===== config.mk =====
export PLATFORM = ihp-sg13g2
export DESIGN_NAME = ser_tx
export DESIGN_NICKNAME = d
export VERILOG_FILES = /design/src/rtl/ser_tx.sv
export SDC_FILE = /design/constraint.sdc
export NUM_CORES = 1
export LEC_CHECK = 0
export ABC_AREA = 0
export BUFFER_PORTS_ARGS = -buffer_cell sg13g2_buf_2
export CAP_MARGIN = 20
export CORE_AREA = 20 20 83 86
export DETAILED_ROUTE_END_ITERATION = 7
export DIE_AREA = 0 0 103 106
export PLACE_DENSITY = 0.7
export SLEW_MARGIN = 5
export SYNTH_ARGS = -nofsm -noshare
export SYNTH_HDL_FRONTEND = slang
export SYNTH_SLANG_ARGS = --single-unit

===== constraint.sdc =====
create_clock -name clk -period 2.6 [get_ports clk]
set_clock_uncertainty 0.2 [all_clocks]
set_input_delay 0.78 -clock clk [delete_from_list [all_inputs] [get_ports clk]]
set_output_delay 0.78 -clock clk [all_outputs]
set_load 0.02 [all_outputs]

===== src/rtl/ser_tx.sv =====
// Serial frame transmitter: start bit (0), DATA_W data bits LSB first, stop bit (1),
// each bit held for DIV clocks. Parallel word accepted on a valid/ready handshake.
module ser_tx #(
    parameter int DATA_W = 8,
    parameter int DIV    = 4
) (
    input  logic              clk,
    input  logic              rst,
    input  logic [DATA_W-1:0] din,
    input  logic              din_valid,
    output logic              din_ready,
    output logic              tx,
    output logic              busy,
    output logic              done
);

    localparam int DIV_CW = (DIV > 1) ? $clog2(DIV) : 1;
    localparam int BIT_CW = (DATA_W > 1) ? $clog2(DATA_W) : 1;

    typedef enum logic [1:0] {
        IDLE,
        START,
        DATA,
        STOP
    } state_t;

    state_t              state;
    state_t              next_state;
    logic [DIV_CW-1:0]   div_cnt;
    logic [BIT_CW-1:0]   bit_cnt;
    logic [DATA_W-1:0]   shift;
    logic                accept;
    logic                tick;
    logic                last_bit;

    assign din_ready = (state == IDLE);

    // Next-state decode: every non-idle state advances only on a bit boundary.
    always_comb begin
        accept     = 1'b0;
        tick       = 1'b0;
        last_bit   = 1'b0;
        next_state = state;
        accept     = (state == IDLE) && din_valid;
        tick       = (div_cnt == DIV_CW'(DIV - 1));
        last_bit   = (bit_cnt == BIT_CW'(DATA_W - 1));
        case (state)
            IDLE:    if (accept) next_state = START;
            START:   if (tick) next_state = DATA;
            DATA:    if (tick && last_bit) next_state = STOP;
            STOP:    if (tick) next_state = IDLE;
            default: next_state = IDLE;
        endcase
    end

    // State register.
    always_ff @(posedge clk or posedge rst) begin
        if (rst) state <= IDLE;
        else     state <= next_state;
    end

    // Divide counter: restarts at every bit boundary and is held at zero in IDLE.
    always_ff @(posedge clk or posedge rst) begin
        if (rst)                        div_cnt <= '0;
        else if (state == IDLE || tick) div_cnt <= '0;
        else                            div_cnt <= div_cnt + DIV_CW'(1);
    end

    // Bit counter: counts data bits sent, cleared outside DATA.
    always_ff @(posedge clk or posedge rst) begin
        if (rst)                    bit_cnt <= '0;
        else if (state != DATA)     bit_cnt <= '0;
        else if (tick)              bit_cnt <= last_bit ? '0 : bit_cnt + BIT_CW'(1);
    end

    // Shift register: loaded on acceptance, shifted right at each data bit boundary.
    always_ff @(posedge clk or posedge rst) begin
        if (rst)                        shift <= '0;
        else if (accept)                shift <= din;
        else if (state == DATA && tick) shift <= shift >> 1;
    end

    // Registered outputs: tx follows the current state one clock later,
    // busy and done are derived from the transition being taken.
    always_ff @(posedge clk or posedge rst) begin
        if (rst) begin
            tx   <= 1'b1;
            busy <= 1'b0;
            done <= 1'b0;
        end else begin
            case (state)
                START:   tx <= 1'b0;
                DATA:    tx <= shift[0];
                default: tx <= 1'b1;
            endcase
            busy <= (next_state != IDLE);
            done <= (state == STOP) && tick;
        end
    end

endmodule


==> metrics.yaml, run 1 <==
clock_network:
  cts_buffers: 5
  ctsHoldBuffers: 0
  cts-resized-gates: 0
  clk_pin_slew_ns: 0.05
  cts_sinks: 18
  clockBufferDepth: 2
  cts_tree: "done"
  htree_levels: 2
  root_buffer: "buf_2"
  clk_latency_ns: 0.19
  cts_setup_buffers: 0
yosys:
  synthMuxAreaShare: 0.0109
  synthesis.area_um2: 1660
  synth_top_area_share: 0.532
  synth-compound-area-share: 0.0897
  synth_area_leaders: "dfrbpq_1 (53%), a221oi_1 (6.1%), and3_1 (6.1%)"
  ys_seq_area_frac: 0.532
  ys.flop_type: "dfrbpq_1"
  yosys_warnings: 1
  synth.avg_cell_area_um2: 18.4
  synth_top_area_cell: "dfrbpq_1"
  yosysMostFrequentCell: "dfrbpq_1"
  syn_inst: 90
  ys_seq_elements: 18
  synthTopCellsByCount: "dfrbpq_1 (18), inv_1 (10), and3_1 (8), a221oi_1 (7), nor3_1 (7)"
  synth_xor_area_frac: 0.0438
  synthSimpleGateAreaFrac: 0.237
  synth_nets: 101
  synthDistinctLibCells: 23
  synth_comb_area_leader: "simple AND/OR/NAND/NOR gates"
global_route:
  grt_first_pass_wirelength_um: 4270
  grt_max_degree: 9
  grt_overflow: 0
  antenna_found_initial: 0
  grt_pass1_vias: 725
  grtUsageTotal: 0.0371
run:
  drv_cap: 0
placement:
  place.gp.congestion: 0.519
  pre_cts_ws_ns: 1.01
  hpwlAfterDp_um: 2030
  portBuffers: 14
sta:
  hold_viol: 0
  timing.final.max_slew_violations: 0
  finalSetupTns_ns: 0
  drv_fanout: 0
  finalSetupViolations: 0
  min_period_ns: 1.67
  final.setup.worst_slack_ns: 0.925
  slew_headroom: 0.907
  fin_crit_sh: 0.644
  worst_slew_pin_slew_ns: 0.234
  max_clock_freq_ghz: 0.597
  holdWs_ns: 0.0871
  rsz0062_at_grt: "false"
detailed_routing:
  drt_pass1_iterations: 4
  vias: 705
  drt_iter0_drc: 63
  routedWlPerCell_um: 23.3
  postRouteAntennaNets: 0
  wirelength_um: 2690
  viasPerCell: 6.13
  drc: 0
final_layout:
  areaGrowthSynthToFinish_pct: 9.63
  final_util: 0.482
  antennaDiodeCount: 0
  layout-drive-gt1-share: 0.174
  fin_nets: 126
  fill_cells: 232
floorplan:
  die_x_um: 103
  taps: 0
  fp.dieH_um: 106
  coreArea_um2: 3770
  die_area_um2: 10900
  rows: 16
  start_util: 0.439
  io_pins: 15
worst_setup_path:
  crit_family: "flip-flops"
  start_kind: "register"
  critPathArrivalTime_ns: 0.69
  cpMaxStageDelayCell: "dfrbpq_1"
  cp_num_buf_inv: 1
  path_max_fanout: 7
  path_class: "register to output pin"
  cp_cell_sequence: "nor2_2, buf_2"
  worstSetupEndpointType: "output pin"
  crit_required_ns: 1.62
  max_stage_delay_ns: 0.25
hold_path:
  hold_path.class: "register to register"
pwr:
  powerDensity_nw_per_um2: 501
  ir_drop_mv: 3.60
  power.total_w: 0.000911
  leakagePower_nw: 128
run_status:
  status: "finished, final reports clean"
## final timing paths
path / from / endpoint / slack, ns / cells past startpoint
max: state[1] / din_ready / 0.93 / 2
min: shift[0] / tx / 0.09 / 1
max reg2reg: state[1] / shift[0] / 1.37 / 4
min reg2reg: shift[0] / tx / 0.09 / 1
max in group asynchronous: rst / shift[0] / 1.26 / 3
min in group asynchronous: rst / done / 0.64 / 2
## stage by stage
stage	cells	area, um^2
after global routing	115	1820
after global placement	108	1760
after detailed placement	108	1760
after CTS	115	1820
after floorplan	90	1660
final	115	1820
## cells by family (layout without fill, tap and decap cells)
kind of cell / after synthesis / in the layout
compound gates: 12 / 12
buf+inv: 15 / 40
simple gates: 39 / 39
flops: 18 / 18
mux: 1 / 1
xor+xnor: 5 / 5
## sequential cells by signal, indices dropped and copies added, names as in the netlist
name / cells
done: 1
shift: 8
state: 2
tx: 1
div_cnt: 2
bit_cnt: 3
busy: 1
## layout make-up
cell class	instances	area, um^2	area share
Sequential cell	18	882	0.485
Clock buffer	5	45.4	0.0250
Inverter	10	54.4	0.0299
Multi-Input combinational cell	57	633	0.348
Clock inverter	2	10.9	0.00599
Timing Repair Buffer	23	192	0.106
## power breakdown
part           total (W)  internal, W  switching (W)
logic           0.000246     0.000106       0.000139
registers       0.000566     0.000519      0.0000470
clock network  0.0000995    0.0000405      0.0000589
total           0.000911     0.000665       0.000245
## layout by cell type, fill, tap and decap left out, types with 2 or more instances in the layout
cell type	n
nand3_1	2
xnor2_1	3
buf_1	9
nand2b_1	2
nor3_1	7
xor2_1	2
o21ai_1	3
dfrbpq_1	18
inv_1	12
or3_1	6
and3_1	8
nor2_1	5
a221oi_1	7
nand2_1	4
buf_2	19
## metal layers
layer / GRT usage / vias to the layer above / wire, um
Metal1: - / 376 / -
Metal5: 0 / - / 0
Metal3: 0.0616 / 8 / 1320
Metal4: 0 / 0 / 26
Metal2: 0.0910 / 321 / 1340
Note: power is estimated with default switching activity, not from simulation.
==> inputs of run 2 (changes only) <==
==> constraint.sdc (replaced) <==
create_clock -name clk -period 1.6 [get_ports clk]
set_clock_uncertainty 0.2 [all_clocks]
set_input_delay 0.48 -clock clk [delete_from_list [all_inputs] [get_ports clk]]
set_output_delay 0.48 -clock clk [all_outputs]
set_load 0.02 [all_outputs]
==> run 2 against run 1 <==
Against the previous run:
- power is 63% higher
- worst setup slack got worse by 0.71 ns
- sequential power rose by 62%
- die area is the same
- critical path type unchanged
==> metrics.yaml, run 2 (synthesized netlist as in run 1, its figures left out) <==
run_status:
  status: "finished, final reports clean"
worst_setup_path:
  rr_startpoint: "state[1]"
  start_kind: "register"
  worstSetupEndpointType: "output pin"
  critPathArrivalTime_ns: 0.71
  cpMaxStageDelayCell: "dfrbpq_1"
  max_stage_delay_ns: 0.25
  cp_cell_sequence: "nor2_2, buf_2"
  path_class: "register to output pin"
  reg2reg_slack_ns: 0.28
  worstReg2RegEnd: "shift[2]"
  crit_required_ns: 0.92
  path_max_fanout: 7
  reg2reg_depth: 5
sta:
  rsz0062_at_grt: "false"
  finalSetupTns_ns: 0
  max_clock_freq_ghz: 0.721
  timing.final.max_slew_violations: 0
  slew_headroom: 0.909
  worst_slew_pin_slew_ns: 0.228
  hold_viol: 0
  drv_fanout: 0
  fin_crit_sh: 0.867
  min_period_ns: 1.39
  finalSetupViolations: 0
pwr:
  ir_drop_mv: 4.25
  powerDensity_nw_per_um2: 816
  leakagePower_nw: 125
clock_network:
  cts_buffers: 5
  cts_tree: "done"
  cts_sinks: 18
  cts-resized-gates: 0
  cts_setup_buffers: 0
  clk_latency_ns: 0.18
  ctsHoldBuffers: 0
  root_buffer: "buf_2"
  htree_levels: 2
  clk_pin_slew_ns: 0.06
  clockBufferDepth: 2
placement:
  place.gp.congestion: 0.535
  hpwlAfterDp_um: 2090
  dpl_cell_area_um2: 1760
  portBuffers: 14
final_layout:
  antennaDiodeCount: 0
  reg.largest.list: "shift x8, bit_cnt x3"
  top_register: "shift"
  areaGrowthSynthToFinish_pct: 9.63
  fill_cells: 240
  final_cell_mix: "buf_2 (19), dfrbpq_1 (18), inv_1 (12), buf_1 (9), and3_1 (8)"
  finish.instance_area_um2: 1820
  final_common_cell: "buf_2"
  layout-drive-gt1-share: 0.174
  fin_nets: 126
  largest_reg_flops: 8
global_route:
  grtUsageTotal: 0.0381
  grt_first_pass_wirelength_um: 4460
  antenna_found_initial: 0
  grt_overflow: 0
  grt_pass1_vias: 734
  grt_max_degree: 9
floorplan:
  start_util: 0.439
  taps: 0
  fp.dieH_um: 106
  io_pins: 15
  coreArea_um2: 3770
  rows: 16
  die_area_um2: 10900
  die_x_um: 103
hold_path:
  whs_endpoint: "tx"
  hold_path.class: "register to register"
  worstHoldPathCells: 1
  min_from: "shift[0]"
detailed_routing:
  wirelength_um: 2730
  drc: 0
  metal4_length_um: 48
  drt_pass1_iterations: 4
  postRouteAntennaNets: 0
  drt_iter0_drc: 96
  viasPerCell: 6.13
  vias: 705
  wl_metal3_um: 1280
  routedWlPerCell_um: 23.8
  wl_metal2_um: 1400
run:
  drv_cap: 0
run 2: metal layers:
layer,part of all wire,up-vias,track usage
Metal1,-,380,-
Metal2,0.51,317,0.0910
Metal3,0.47,8,0.0652
Metal4,0.018,0,0
Metal5,0,-,0
run 2: worst max-delay path: cells and delay by family (launching register included):
family	cells	cell delay, ns
simple gates	1	0.14
flops	1	0.25
buf+inv	1	0.14
run 2: worst max-delay path by stage:
stage                             to       from  depth (start not counted)  slack (ns)
after detailed placement    shift[4]  din_valid                          5        0.31
after floorplan           bit_cnt[0]        rst                          1        0.43
after global routing       din_ready   state[0]                          2        0.14
final                      din_ready   state[1]                          2        0.21
after CTS                  din_ready   state[1]                          2        0.21
after global placement      shift[4]  din_valid                          5        0.32
run 2: metrics by stage:
| stage | utilization | hold WS, ns | setup WS [ns] | std cells | power, W |
|---|---|---|---|---|---|
| after floorplan | - | 0.0576 | 0.425 | 90 | 0.00125 |
| after global placement | 0.467 | 0.0708 | 0.317 | 108 | 0.00132 |
| after detailed placement | 0.467 | 0.0912 | 0.305 | 108 | 0.00133 |
| after CTS | 0.482 | 0.112 | 0.206 | 115 | 0.00149 |
| after global routing | 0.482 | 0.122 | 0.136 | 115 | 0.00157 |
| final | 0.482 | 0.102 | 0.214 | 115 | 0.00148 |
run 2: report_power, final:
group | internal [W] | switching [W]
logic | 0.000173 | 0.000232
registers | 0.000843 | 0.0000737
clock network | 0.0000658 | 0.0000967
run 2: area by class of cell:
class | instances | area (um^2) | area share
Multi-Input combinational cell | 57 | 633 | 0.348
Timing Repair Buffer | 23 | 192 | 0.106
Inverter | 10 | 54.4 | 0.0299
Sequential cell | 18 | 882 | 0.485
Clock buffer | 5 | 45.4 | 0.0250
Clock inverter | 2 | 10.9 | 0.00599
